$ cat src/rtl/bus_pkg.sv
// Shared definitions for the CPU-side peripheral bus: FSM encoding,
// device register indices and default window placement.
package bus_pkg;

  typedef enum logic [1:0] {
    ST_IDLE   = 2'd0,
    ST_ACCESS = 2'd1,
    ST_RESP   = 2'd2
  } bus_state_t;

  localparam logic [1:0]  REG_CTRL   = 2'd0;
  localparam logic [1:0]  REG_PRESET = 2'd1;
  localparam logic [1:0]  REG_COUNT  = 2'd2;

  localparam logic [31:0] BUS_BASE_DEFAULT = 32'h0000_7F00;
  localparam int          BUS_MAX_SLOTS    = 6;

  // Only CTRL and PRESET are writable; COUNT and index 3 are read-only.
  function automatic logic store_reg_ok(input logic [1:0] idx);
    return (idx == REG_CTRL) || (idx == REG_PRESET);
  endfunction

endpackage

$ cat src/rtl/bus_decode.sv
// Combinational address decode for the peripheral window:
// slot index, load legality and store legality.
module bus_decode
  import bus_pkg::*;
#(
  parameter int          DEV_NUM = 2,
  parameter logic [31:0] BASE    = BUS_BASE_DEFAULT
) (
  input  logic [31:0] addr,
  output logic [2:0]  slot,
  output logic        legal,
  output logic        store_legal
);

  localparam logic [3:0] DEV_LIMIT = 4'(DEV_NUM);

  always_comb begin
    slot        = addr[6:4];
    legal       = (addr[31:8] == BASE[31:8]) &&
                  (addr[7:4] < DEV_LIMIT) &&
                  (addr[1:0] == 2'b00);
    store_legal = legal && store_reg_ok(addr[3:2]);
  end

endmodule

$ cat src/rtl/sys_bridge.sv
// CPU-to-peripheral bus initiator: one access at a time, 3-cycle occupancy,
// plus interrupt collection into hwint. Macro SYS_BRIDGE_IRQ_SYNC_EN adds a 2-flop IRQ synchronizer.
module sys_bridge
  import bus_pkg::*;
#(
  parameter int          DEV_NUM = 2,
  parameter logic [31:0] BASE    = BUS_BASE_DEFAULT
) (
  input  logic                     clk,
  input  logic                     clr,
  input  logic                     cpu_req,
  input  logic                     cpu_we,
  input  logic [31:0]              cpu_addr,
  input  logic [31:0]              cpu_wdata,
  output logic                     cpu_busy,
  output logic                     cpu_ack,
  output logic                     cpu_err,
  output logic [31:0]              cpu_rdata,
  output logic [1:0]               ADD_O,
  output logic [31:0]              DAT_O,
  output logic [DEV_NUM-1:0]       WE_O,
  input  logic [32*DEV_NUM-1:0]    DAT_I,
  input  logic [DEV_NUM-1:0]       dev_irq,
  output logic [BUS_MAX_SLOTS-1:0] hwint
);

  bus_state_t state, state_nxt;

  logic                     req_we;
  logic [31:0]              req_addr;
  logic [31:0]              req_wdata;
  logic                     err_q;
  logic [2:0]               slot;
  logic                     legal;
  logic                     store_legal;
  logic [31:0]              sel_data;
  logic [BUS_MAX_SLOTS-1:0] irq_ext;

  bus_decode #(
    .DEV_NUM (DEV_NUM),
    .BASE    (BASE)
  ) u_decode (
    .addr        (req_addr),
    .slot        (slot),
    .legal       (legal),
    .store_legal (store_legal)
  );

  always_ff @(posedge clk or posedge clr) begin
    if (clr) state <= ST_IDLE;
    else     state <= state_nxt;
  end

  always_comb begin
    state_nxt = state;
    WE_O      = '0;
    unique case (state)
      ST_IDLE:   if (cpu_req) state_nxt = ST_ACCESS;
      ST_ACCESS: begin
        state_nxt = ST_RESP;
        if (req_we && store_legal) begin
          for (int i = 0; i < DEV_NUM; i++) WE_O[i] = (slot == 3'(i));
        end
      end
      ST_RESP:   state_nxt = ST_IDLE;
      default:   state_nxt = ST_IDLE;
    endcase
  end

  assign cpu_busy = (state != ST_IDLE) || cpu_req;
  assign cpu_ack  = (state == ST_RESP);
  assign cpu_err  = cpu_ack && err_q;
  assign ADD_O    = req_addr[3:2];
  assign DAT_O    = req_wdata;

  // Mux by loop so an out-of-range slot can never index past DAT_I.
  always_comb begin
    sel_data = '0;
    for (int i = 0; i < DEV_NUM; i++) begin
      if (slot == 3'(i)) sel_data = DAT_I[32*i +: 32];
    end
  end

  always_ff @(posedge clk or posedge clr) begin
    if (clr) begin
      req_we    <= 1'b0;
      req_addr  <= '0;
      req_wdata <= '0;
    end else if (state == ST_IDLE && cpu_req) begin
      req_we    <= cpu_we;
      req_addr  <= cpu_addr;
      req_wdata <= cpu_wdata;
    end
  end

  always_ff @(posedge clk or posedge clr) begin
    if (clr) begin
      err_q     <= 1'b0;
      cpu_rdata <= '0;
    end else if (state == ST_ACCESS) begin
      err_q     <= req_we ? !store_legal : !legal;
      cpu_rdata <= (!req_we && legal) ? sel_data : '0;
    end
  end

  always_comb begin
    irq_ext                = '0;
    irq_ext[DEV_NUM-1:0]   = dev_irq;
  end

`ifdef SYS_BRIDGE_IRQ_SYNC_EN
  logic [BUS_MAX_SLOTS-1:0] irq_meta;

  always_ff @(posedge clk or posedge clr) begin
    if (clr) begin
      irq_meta <= '0;
      hwint    <= '0;
    end else begin
      irq_meta <= irq_ext;
      hwint    <= irq_meta;
    end
  end
`else
  always_ff @(posedge clk or posedge clr) begin
    if (clr) hwint <= '0;
    else     hwint <= irq_ext;
  end
`endif

endmodule

$ cat config.mk
export PLATFORM = asap7
export DESIGN_NAME = sys_bridge
export DESIGN_NICKNAME = d
export VERILOG_FILES = /design/src/rtl/bus_pkg.sv /design/src/rtl/bus_decode.sv /design/src/rtl/sys_bridge.sv
export SDC_FILE = /design/constraint.sdc
export NUM_CORES = 1
export LEC_CHECK = 0
export BUFFER_PORTS_ARGS = -buffer_cell BUFx3_ASAP7_75t_R
export CAP_MARGIN = 20
export CORE_UTILIZATION = 45
export CORNER = BC
export DETAILED_ROUTE_END_ITERATION = 8
export GPL_TIMING_DRIVEN = 1
export PLACE_DENSITY_LB_ADDON = 0.3
export SYNTH_ARGS = -nofsm -noshare
export SYNTH_HDL_FRONTEND = slang
export SYNTH_SLANG_ARGS = --single-unit
$ cat constraint.sdc
# times in ps, capacitances in fF
create_clock -name clk -period 280 [get_ports clk]
set_input_delay 56 -clock clk [delete_from_list [all_inputs] [get_ports clk]]
set_output_delay 56 -clock clk [all_outputs]
set_load 5 [all_outputs]
==> results of run 1 <==
==> worst max-delay path by stage <==
stage | startpoint | end
floorplan | clr | DAT_O[0]$_DFFE_PP0P_
global placement | req_addr[25]$_DFFE_PP0P_ | WE_O[0]
detailed placement | req_addr[24]$_DFFE_PP0P_ | WE_O[1]
CTS | req_addr[26]$_DFFE_PP0P_ | WE_O[0]
global route | req_addr[25]$_DFFE_PP0P_ | WE_O[0]
finish | req_addr[26]$_DFFE_PP0P_ | WE_O[1]
==> sequential cells by signal, summed over array words and instances, names as in the netlist <==
| signal | count |
|---|---|
| req_addr | 32 |
| hwint | 2 |
| req_we | 1 |
| state | 2 |
| cpu_rdata | 32 |
| err_q | 1 |
| DAT_O | 32 |
==> timing repair <==
| action | 4_1_cts | 5_1_grt |
|---|---|---|
| pin swaps | 3 | 1 |
| setup buffers | 8 | 2 |
| hold buffers | 0 | 2 |
| resized for setup | 4 | 0 |
| endpoints found under the hold margin | 0 | 2 |
| setup endpoints to repair | 2 | 2 |
==> report_power, final <==
group | switching [mW] | leakage (nW) | total (mW) | internal (mW)
Sequential | 0.0479 | 11.8 | 0.607 | 0.559
Combinational | 0.261 | 37.1 | 0.520 | 0.259
Clock | 0.174 | 1.10 | 0.283 | 0.109
==> metrics by stage <==
stage	instance area (µm²)	setup slack [ps]	instances
finish	95.5	2.80	845
global route	95.5	-6.90	845
CTS	95.2	0.703	841
detailed placement	92.9	48.6	818
global placement	92.9	50.4	818
floorplan	73.9	36.6	545
==> final cells by class <==
class / count / area (µm²)
tie cells: 106 / 4.64
well taps: 90 / 2.62
clock buffers: 12 / 1.24
fillers: 782 / 54.7
multi-input cells: 224 / 24.4
inverters: 81 / 3.59
flip-flops and latches: 102 / 38.7
clock inverters: 3 / 0.248
repair buffers: 227 / 20.1
==> cell families after synthesis <==
logic type | Yosys count | share of synthesized area [%]
compound gates | 131 | 22.7
flops | 102 | 55.8
simple gates | 93 | 12.5
buf+inv | 113 | 8.92
other cells | 2 | 0.126
==> metal layers <==
layer | vias to the layer above | wire [µm] | part of all wire (%)
M7 | - | 0 | 0
M6 | 0 | 0 | 0
M5 | 0 | 131 | 8.3
M4 | 139 | 144 | 9.1
M3 | 372 | 746 | 47
M2 | 2767 | 564 | 36
M1 | 1963 | - | -
==> worst register-to-register path: stages, from the launching register on <==
cell,delay (ps)
DFFASRHQNx1,52
AND4x1,25
AND4x1,24
AND4x2,56
AO22x2,36
==> placed cells by master, fill, tap and decap left out, drive strengths merged <==
master | netlist | layout
AOI22 | 1 | 1
OR4 | 1 | 1
NAND2 | 26 | 26
AO22 | 64 | 64
NOR2 | 2 | 2
TIELO | 1 | 4
TIEHI | 1 | 102
AND5 | 6 | 6
AND3 | 3 | 3
OR2 | 39 | 39
OR3 | 2 | 2
AND4 | 9 | 9
INV | 81 | 84
BUF | 32 | 239
DFFASRHQN | 102 | 102
AND2 | 5 | 5
OA21 | 66 | 66
==> implementation parameters, run 1 <==
Parameter                              Value

Layout
  # nets final    885
  Ant. Diodes    0
  Final design utilization    between 60% and 70%
  Synthesis-to-layout area growth    37.8%
  Proportion of layout cells with a drive suffix above 1    51.7%

Routing
  Per-cell via count in the routed design    ~6.2
  Total DRC errors in the routed layout    0
  Total Wirelength    between 1500 and 2000 µm
  Iter 0 DRT Violations    148
  Length of the first detailed-routing pass in iterations    4
  Number of antenna-violating nets in the routed design    0
  Total number of vias    5241
  WL per Instance    between 1.5 and 2 µm

Setup path
  Worst setup path category    reg2out
  Crit-path max FO    3
  CP Launch Type    flip-flop
  Sort of element at the end of the critical path    primary output
  Startpoint of the worst-slack reg-to-reg timing path    req_addr[1]$_DFFE_PP0P_
  Length in cells of the worst reg-to-reg path    4
  Dominant delay contributor by cell family on the critical path    simple AND/OR/NAND/NOR gates
  Longest individual stage delay on the worst path    46 ps
  Setup slack on the worst flop-to-flop path    roughly 72 ps
  CP max-delay cell    DFFASRHQNx1
  Worst-path cell chain    AND4x1, AND5x1, AND5x2, AND4x2, BUFx6f
  Number of buffers and inverters on the critical path    1
  Count of cell instances traversed by the critical path    5
  R2R Path End    cpu_rdata[25]$_DFFE_PP0P_
  Arrival time at the worst endpoint    approximately 220 ps
  Critical path required time    224 ps

Place
  Total of buffers placed on input and output ports    roughly 210
  Routability-driven placement congestion ratio    between 0.5 and 0.6
  DP Wirelength    1220 µm

Hold path
  Count of cells along the worst hold path    2
  Endpoint of the worst hold-timing path    hwint[0]$_DFF_PP0_
  Hold Crit Start    dev_irq[0]
  Min-Delay Path Class    in2reg

Synth
  Share of async-settable or async-resettable flops after synthesis    100%
  Sequential-to-total area share from yosys stat    55.8%
  Synth Warn #    1
  Netlist area before placement    between 60 and 70 µm²
  Post-synth top area share    between 50% and 60%
  Post-synth top cells    102 x DFFASRHQNx1, 79 x INVx1, 66 x OA21x2
  Dominant register cell in the synthesized netlist    DFFASRHQNx1
  Post-Syn Instances    between 400 and 500
  Library cell with the largest summed area after synthesis    DFFASRHQNx1
  Distinct cell type count after synthesis    23
  Cell with the most instances after synthesis    DFFASRHQNx1
  Average cell area after synthesis    0.157 µm²
  Total of flip-flops plus latches after synthesis    between 100 and 150
  Area contributors post-synth    DFFASRHQNx1 56%, OA21x2 9.7%, AO22x1 6.4%

Clocking
  H-tree level count    3
  Clk buf depth    2
  Sinks on the clock net    just over 100
  Clock Latency Late Sink    49 ps
  Clk Tree Root Cell    BUFx4
  TritonCTS clock tree    built
  Clock buffer count from CTS    9
  Worst-path clk slew    slightly above 20 ps

Global routing
  Fraction of M4 tracks used by global routing    around 3.2%
  M3 demand-to-capacity share in global routing    a little under a fifth
  Largest net degree at the start of global routing    54
  Global routing M2 resource utilization    about a fifth
  GR Overflow Total    0
  Overall global routing resource usage    under 10%
  Most crowded layer after global routing    M2
  Via count of the first global-routing pass    ~5.2k
  Global-route wire length before repair    ~2500 µm

STA
  Worst hold-check slack    between 10 and 15 ps
  Worst slew margin relative to its limit    a little over three fifths
  Count of final max-slew check failures    0
  Largest clock skew in the final design    about 4.0 ps
  Part of the cycle the worst path needs    around 100%
  Fmax    around 3.6 GHz
  Setup TNS after final layout    0 ps
  Measured slew at the worst slew-check pin    roughly 120 ps
  Final Hold Fails    0
  Setup repair after global routing missed its margin    yes
  Number of setup violations in the final report    0
  Final critical-path required period    277 ps

Floorplan
  Initial Utilization    46.1%
  Die Y    14.4 µm
  Count of boundary I/O pins    approximately 210
  X dimension of the die    14.4 µm
  Floorplan die area    208 µm²
  Number of placement rows    45
  Core Area    between 150 and 200 µm²

Power and ir drop
  Leakage power figure    50.0 nW
  Highest ir drop seen on vdd    just under 4000 µV
  Power per Cell Area    ~15000 nW/µm²
  Post-layout total power    between 1 and 1.5 mW

Run status
  Outcome    complete, no violations

Flow run
  Max-capacitance violation count    0
Power figures use the tool's default switching activity.
==> run 2: changes to the inputs <==
Settings changed: CELL_PAD_IN_SITES_DETAIL_PLACEMENT from default to 0, CELL_PAD_IN_SITES_GLOBAL_PLACEMENT from default to 1, CORE_UTILIZATION 45 to 39.
==> run 2 against run 1 <==
Net effect: power is 1.7% lower; sequential share of layout area is 0.16 points higher; clock-buffer cell count is 2 lower; setup slack better by 0.35 ps; global-route usage is 0.92 points lower; routed wire length is 3.2% higher; clock power is 7% lower; first-iteration DRC count is 26% lower; via count is 0.69% lower; critical endpoint unchanged; largest power group unchanged.
==> implementation parameters, run 2 (synthesis gave the netlist of run 1 again) <==
Parameter                              Value

STA
  Number of setup violations in the final report    0 (unchanged)
  Final critical-path required period    277 ps (-0.349 ps)
  Fmax    3.61 GHz (+0.13%)
  Largest clock skew in the final design    3.45 ps (-0.548 ps)
  Final Hold Fails    0 (unchanged)
  Setup repair after global routing missed its margin    yes
  Measured slew at the worst slew-check pin    125 ps (+4.87 ps)
  Worst slew margin relative to its limit    60.9% (-1.5 points)
  Part of the cycle the worst path needs    98.9% (-0.12 points)
  Count of final max-slew check failures    0 (unchanged)

Clocking
  Clock buffer count from CTS    9 (unchanged)
  Clock Latency Late Sink    49 ps (about the same)
  Worst-path clk slew    22 ps (about the same)
  TritonCTS clock tree    built
  Sinks on the clock net    102 (unchanged)
  H-tree level count    3 (unchanged)
  Clk Tree Root Cell    BUFx4
  Clk buf depth    2 (unchanged)

Run status
  Outcome    complete, no violations

Floorplan
  X dimension of the die    15.3 µm (+6.4%)
  Number of placement rows    49 (+8.9%)
  Count of boundary I/O pins    211 (unchanged)
  Die Y    15.3 µm (+6.4%)
  Initial Utilization    39.4% (-6.7 points)
  Floorplan die area    235 µm² (+13%)
  Core Area    176 µm² (+17%)

Setup path
  Length in cells of the worst reg-to-reg path    5 (+1)
  R2R Path End    req_addr[24]$_DFFE_PP0P_
  Worst setup endpoint    WE_O[1]
  Worst setup path category    reg2out
  Sort of element at the end of the critical path    primary output
  Startpoint of the worst-slack reg-to-reg timing path    state[1]$_DFFE_PP0P_
  Crit-path max FO    3 (unchanged)
  CP Launch Type    flip-flop
  Critical path required time    224 ps (about the same)
  Launching element of the worst setup path    req_addr[7]$_DFFE_PP0P_
  Setup slack on the worst flop-to-flop path    68 ps (-4 ps)
  Arrival time at the worst endpoint    221 ps (about the same)

Routing
  Iter 0 DRT Violations    109 (-26%)
  Number of antenna-violating nets in the routed design    0 (unchanged)
  Length of the first detailed-routing pass in iterations    2 (-2)
  Per-cell via count in the routed design    6.14 (-1.0%)
  Total Wirelength    1640 µm (+3.2%)
  WL per Instance    1.93 µm (+2.9%)
  Total number of vias    5205 (-0.69%)
  Total DRC errors in the routed layout    0 (unchanged)

Power and ir drop
  NetSw    481 µW (-0.31%)
  Internal power summed over all cells    905 µW (-2.4%)
  Highest ir drop seen on vdd    3870 µV (-0.44%)
  Fraction of power consumed by the clock network    19.1% (-1.0 points)
  Combinational cell fraction of total power    37.1% (+0.2 points)
  Power per Cell Area    14600 nW/µm² (-1.3%)
  Switching Fraction    34.7% (+0.48 points)
  Leakage power figure    49.5 nW (-1.0%)
  Post-layout total power    1.39 mW (-1.7%)
  Sequential share of power    43.8% (+0.8 points)

Layout
  Final Instance Area    95.2 µm² (-0.38%)
  Top library cells by usage in the layout, fill and taps aside    217 x BUFx3, 102 x DFFASRHQNx1, 102 x TIEHIx1
  Ant. Diodes    0 (unchanged)
  Total of fill cells in the finished design    948 (+21%)
  Synthesis-to-layout area growth    37.3%
  Most common cell after layout, fill and taps aside    BUFx3
  Sequential cell area in the final layout    38.7 µm² (unchanged)
  # nets final    881 (-0.45%)
  Multi-input gate area in the final layout    24.4 µm² (unchanged)
  Proportion of layout cells with a drive suffix above 1    51.3% (-0.32 points)

Flow run
  Max-capacitance violation count    0 (unchanged)

Global routing
  Largest net degree at the start of global routing    92 (+70%)
  GR Overflow Total    0 (unchanged)
  Global-route wire length before repair    2550 µm (+0.51%)
  Via count of the first global-routing pass    5330 (+3.2%)
  Overall global routing resource usage    8.57% (-0.92 points)

Place
  Routability-driven placement congestion ratio    0.556 (-2.6%)
  Placed cell area    92.8 µm² (about the same)
  DP Wirelength    1240 µm (+1.1%)
  Total of buffers placed on input and output ports    206 (unchanged)

Hold path
  Min-Delay Path Class    in2reg
-- run 2: final cells by class --
cell class              count  share of cell area, %
inverters                  81                   3.77
repair buffers            223                   20.7
clock buffers              10                   1.04
multi-input cells         224                   25.6
flip-flops and latches    102                   40.6
clock inverters             4                  0.322
well taps                  98                   3.00
tie cells                 106                   4.87
-- run 2: worst min-delay path by stage --
| stage | from | endpoint | slack, ps | cells past startpoint |
|---|---|---|---|---|
| 6_report | dev_irq[0] | hwint[0]$_DFF_PP0_ | 15 | 2 |
| 5_1_grt | dev_irq[0] | hwint[0]$_DFF_PP0_ | 11 | 2 |
| 4_1_cts | dev_irq[1] | hwint[1]$_DFF_PP0_ | 0.8 | 1 |
| 3_5_place_dp | err_q$_DFFE_PP0P_ | err_q$_DFFE_PP0P_ | 38 | 1 |
| 3_3_place_gp | err_q$_DFFE_PP0P_ | err_q$_DFFE_PP0P_ | 39 | 1 |
| 2_1_floorplan | err_q$_DFFE_PP0P_ | err_q$_DFFE_PP0P_ | 37 | 1 |
-- run 2: what timing repair did --
action                                 4_1_cts  5_1_grt
cloned                                       0        0
setup endpoints to repair                    2        2
setup buffers                                9        0
hold buffers                                 0        2
endpoints found under the hold margin        0        2
pin swaps                                    2        2
resized for setup                            4        0
-- run 2: stage by stage --
stage	utilization (%)	worst slack [ps]	cells	hold slack (ps)	setup TNS, ps
floorplan	-	36.6	545	37.2	0
global placement	52.8	50.0	823	38.6	0
detailed placement	52.8	48.9	823	38.3	0
CTS	54.1	0.350	846	0.841	0
global route	54.1	-3.21	848	10.8	-6.21
finish	54.1	3.15	848	15.1	0
-- run 2: power groups by stage --
stage                     logic [mW]  registers, mW  clock network [mW]
after global routing           0.536          0.612               0.287
after detailed placement       0.495          0.625                   0
after floorplan                0.348          0.621                   0
final                          0.515          0.607               0.264
after CTS                      0.517          0.607               0.271
after global placement         0.493          0.623                   0
-- run 2: metal layers --
metal	wire length [µm]	up-vias	global-route usage, %
M4	161	137	2.96
M6	0	0	0
M2	553	2793	17.6
M7	0	-	0
M5	131	0	4.22
M3	790	321	17.4
M1	-	1954	-
-- run 2: worst max-delay path: stages, from the launching register on --
cell	delay [ps]
DFFASRHQNx1	47
AND2x2	19
AND5x1	31
AND5x2	32
AND4x2	28
BUFx6f	14
==> run 3: changes to the inputs <==
Settings changed: PLACE_DENSITY from default to 0.88, PLACE_DENSITY_LB_ADDON 0.3 to default.
==> run 3 against run 2 <==
Net effect: sequential share of layout area shrank 0.52 points; critical path type unchanged; routed wire length shrank 2.0%; setup slack is essentially flat; combinational power grew 1%; first-iteration DRC count grew 28%; non-clock buffer count grew 7.
==> implementation parameters, run 3 (synthesis gave the netlist of run 1 again) <==
Parameter                              Value

Setup path
  Worst setup path category    reg2out
  CP max-delay cell    DFFASRHQNx1
  Crit-path max FO    3 (unchanged)
  Critical path required time    224 ps (about the same)
  Arrival time at the worst endpoint    221 ps (about the same)
  CP Launch Type    flip-flop
  Worst-path cell chain    AND2x2, AND5x1, AND5x2, AND4x2, BUFx6f
  Sort of element at the end of the critical path    primary output
  Dominant delay contributor by cell family on the critical path    simple AND/OR/NAND/NOR gates
  Longest individual stage delay on the worst path    46 ps (about the same)
  Number of buffers and inverters on the critical path    1 (unchanged)

Clocking
  Clk Tree Root Cell    BUFx4
  Sinks on the clock net    102 (unchanged)
  Worst-path clk slew    22 ps (about the same)
  Clock Latency Late Sink    49 ps (about the same)
  TritonCTS clock tree    built
  H-tree level count    3 (unchanged)
  Clk buf depth    2 (unchanged)
  Clock buffer count from CTS    9 (unchanged)

Global routing
  Via count of the first global-routing pass    5084 (-4.6%)
  GR Overflow Total    0 (unchanged)
  Global-route wire length before repair    2470 µm (-3.0%)
  Overall global routing resource usage    8.30% (-0.27 points)
  Largest net degree at the start of global routing    73 (-21%)

Floorplan
  Initial Utilization    39.4% (unchanged)
  Core Area    176 µm² (unchanged)
  Number of placement rows    49 (unchanged)
  Floorplan die area    235 µm² (unchanged)
  Count of boundary I/O pins    211 (unchanged)
  X dimension of the die    15.3 µm (unchanged)
  Die Y    15.3 µm (unchanged)

Hold path
  Min-Delay Path Class    in2reg

Routing
  Total number of vias    5231 (+0.50%)
  Iter 0 DRT Violations    139 (+28%)
  Per-cell via count in the routed design    6.10 (-0.56%)
  Total DRC errors in the routed layout    0 (unchanged)
  Total Wirelength    1600 µm (-2.0%)
  Length of the first detailed-routing pass in iterations    4 (+2)
  Number of antenna-violating nets in the routed design    0 (unchanged)
  WL per Instance    1.87 µm (-3.0%)

Power and ir drop
  Switching Fraction    33.7% (-1.0 points)
  Power per Cell Area    15100 nW/µm² (+3.7%)
  Post-layout total power    1.46 mW (+5.0%)
  Combinational cell fraction of total power    35.8% (-1.3 points)
  Fraction of power consumed by the clock network    22.5% (+3.4 points)
  Internal power summed over all cells    965 µW (+6.7%)
  Highest ir drop seen on vdd    3750 µV (-3.2%)
  Sequential share of power    41.7% (-2.1 points)
  Leakage power figure    50.6 nW (+2.4%)
  NetSw    490 µW (+1.9%)

Layout
  Total of fill cells in the finished design    933 (-1.6%)
  Synthesis-to-layout area growth    39.1%
  Final design utilization    54.9% (+0.71 points)
  Most common cell after layout, fill and taps aside    BUFx3
  Non-filler cells in the finished layout    857 (+1.1%)
  # nets final    888 (+0.79%)
  Proportion of layout cells with a drive suffix above 1    51.9% (+0.58 points)
  Ant. Diodes    0 (unchanged)
  Top library cells by usage in the layout, fill and taps aside    223 x BUFx3, 102 x DFFASRHQNx1, 102 x TIEHIx1

Place
  Routability-driven placement congestion ratio    0.567 (+2.0%)
  Worst slack, placed    47.9 ps (-1.03 ps)
  Total of buffers placed on input and output ports    206 (unchanged)
  Dpl cells    827 (+0.49%)
  DP Wirelength    1240 µm (+0.51%)

STA
  Final Hold Fails    0 (unchanged)
  Part of the cycle the worst path needs    98.9% (about the same)
  Worst slew margin relative to its limit    63.8% (+2.9 points)
  Worst hold-check slack    14.1 ps (-1.00 ps)
  Count of final max-slew check failures    0 (unchanged)
  Worst-case setup margin in the final layout    3.13 ps (-0.0134 ps)
  Final critical-path required period    277 ps (+0.0134 ps)
  Fmax    3.61 GHz (about the same)
  Largest clock skew in the final design    3.46 ps (+0.0158 ps)
  Measured slew at the worst slew-check pin    116 ps (-9.27 ps)
  Number of setup violations in the final report    0 (unchanged)
  Setup repair after global routing missed its margin    yes

Flow run
  Max-capacitance violation count    0 (unchanged)

Run status
  Outcome    complete, no violations
run 3: power groups by stage:
stage | combinational [mW] | clock, mW | sequential, mW
2_1_floorplan | 0.348 | 0 | 0.621
3_3_place_gp | 0.495 | 0 | 0.623
3_5_place_dp | 0.497 | 0 | 0.625
4_1_cts | 0.520 | 0.335 | 0.607
5_1_grt | 0.541 | 0.349 | 0.611
6_report | 0.521 | 0.327 | 0.607
run 3: final timing paths:
kind,startpoint,to,slack [ps],cells after the start
max in group asynchronous,clr,req_addr[29]$_DFFE_PP0P_,196,3
hold reg to reg,err_q$_DFFE_PP0P_,err_q$_DFFE_PP0P_,40,1
hold / removal,dev_irq[1],hwint[1]$_DFF_PP0_,14,2
setup / recovery,req_addr[6]$_DFFE_PP0P_,WE_O[0],3,5
min in group asynchronous,clr,cpu_rdata[22]$_DFFE_PP0P_,17,2
setup reg to reg,req_addr[26]$_DFFE_PP0P_,cpu_rdata[31]$_DFFE_PP0P_,56,6
run 3: area by class of cell:
type	count	area [µm²]	area share (%)
Inverter	81	3.59	3.72
Multi-Input combinational cell	224	24.4	25.3
Clock inverter	3	0.292	0.302
Tie cell	106	4.64	4.81
Timing Repair Buffer	230	20.4	21.1
Tap cell	98	2.86	2.96
Clock buffer	13	1.57	1.63
Sequential cell	102	38.7	40.1
run 3: per-layer routing:
metal | wire length (µm) | track usage [%] | share of wire [%] | vias up
M7 | 0 | 0 | 0 | -
M6 | 0 | 0 | 0 | 0
M5 | 116 | 4.06 | 7.2 | 0
M4 | 190 | 3.03 | 12 | 124
M3 | 715 | 15.2 | 45 | 359
M2 | 581 | 18.9 | 36 | 2778
M1 | - | - | - | 1970
run 3: timing repair:
action	in CTS	in global routing
setup buffers	10	2
setup endpoints to repair	2	2
pin swaps	3	2
hold buffers	1	1
gates resized for setup	4	0
hold endpoints to repair	1	1
run 3: worst register-to-register path, delay by kind of cell, from the launching register on:
| family | cells | stage delay [ps] |
|---|---|---|
| buffers and inverters | 2 | 25 |
| flip-flops | 1 | 45 |
| AND/OR/NAND/NOR | 3 | 101 |
| AO/OA/AOI/OAI | 1 | 38 |
run 3: stage by stage:
step	instance area, µm²	setup TNS [ps]
after floorplan	73.9	0
after global placement	93.2	0
after detailed placement	93.2	0
after CTS	96.2	0
after global routing	96.4	-6.99
final	96.4	0
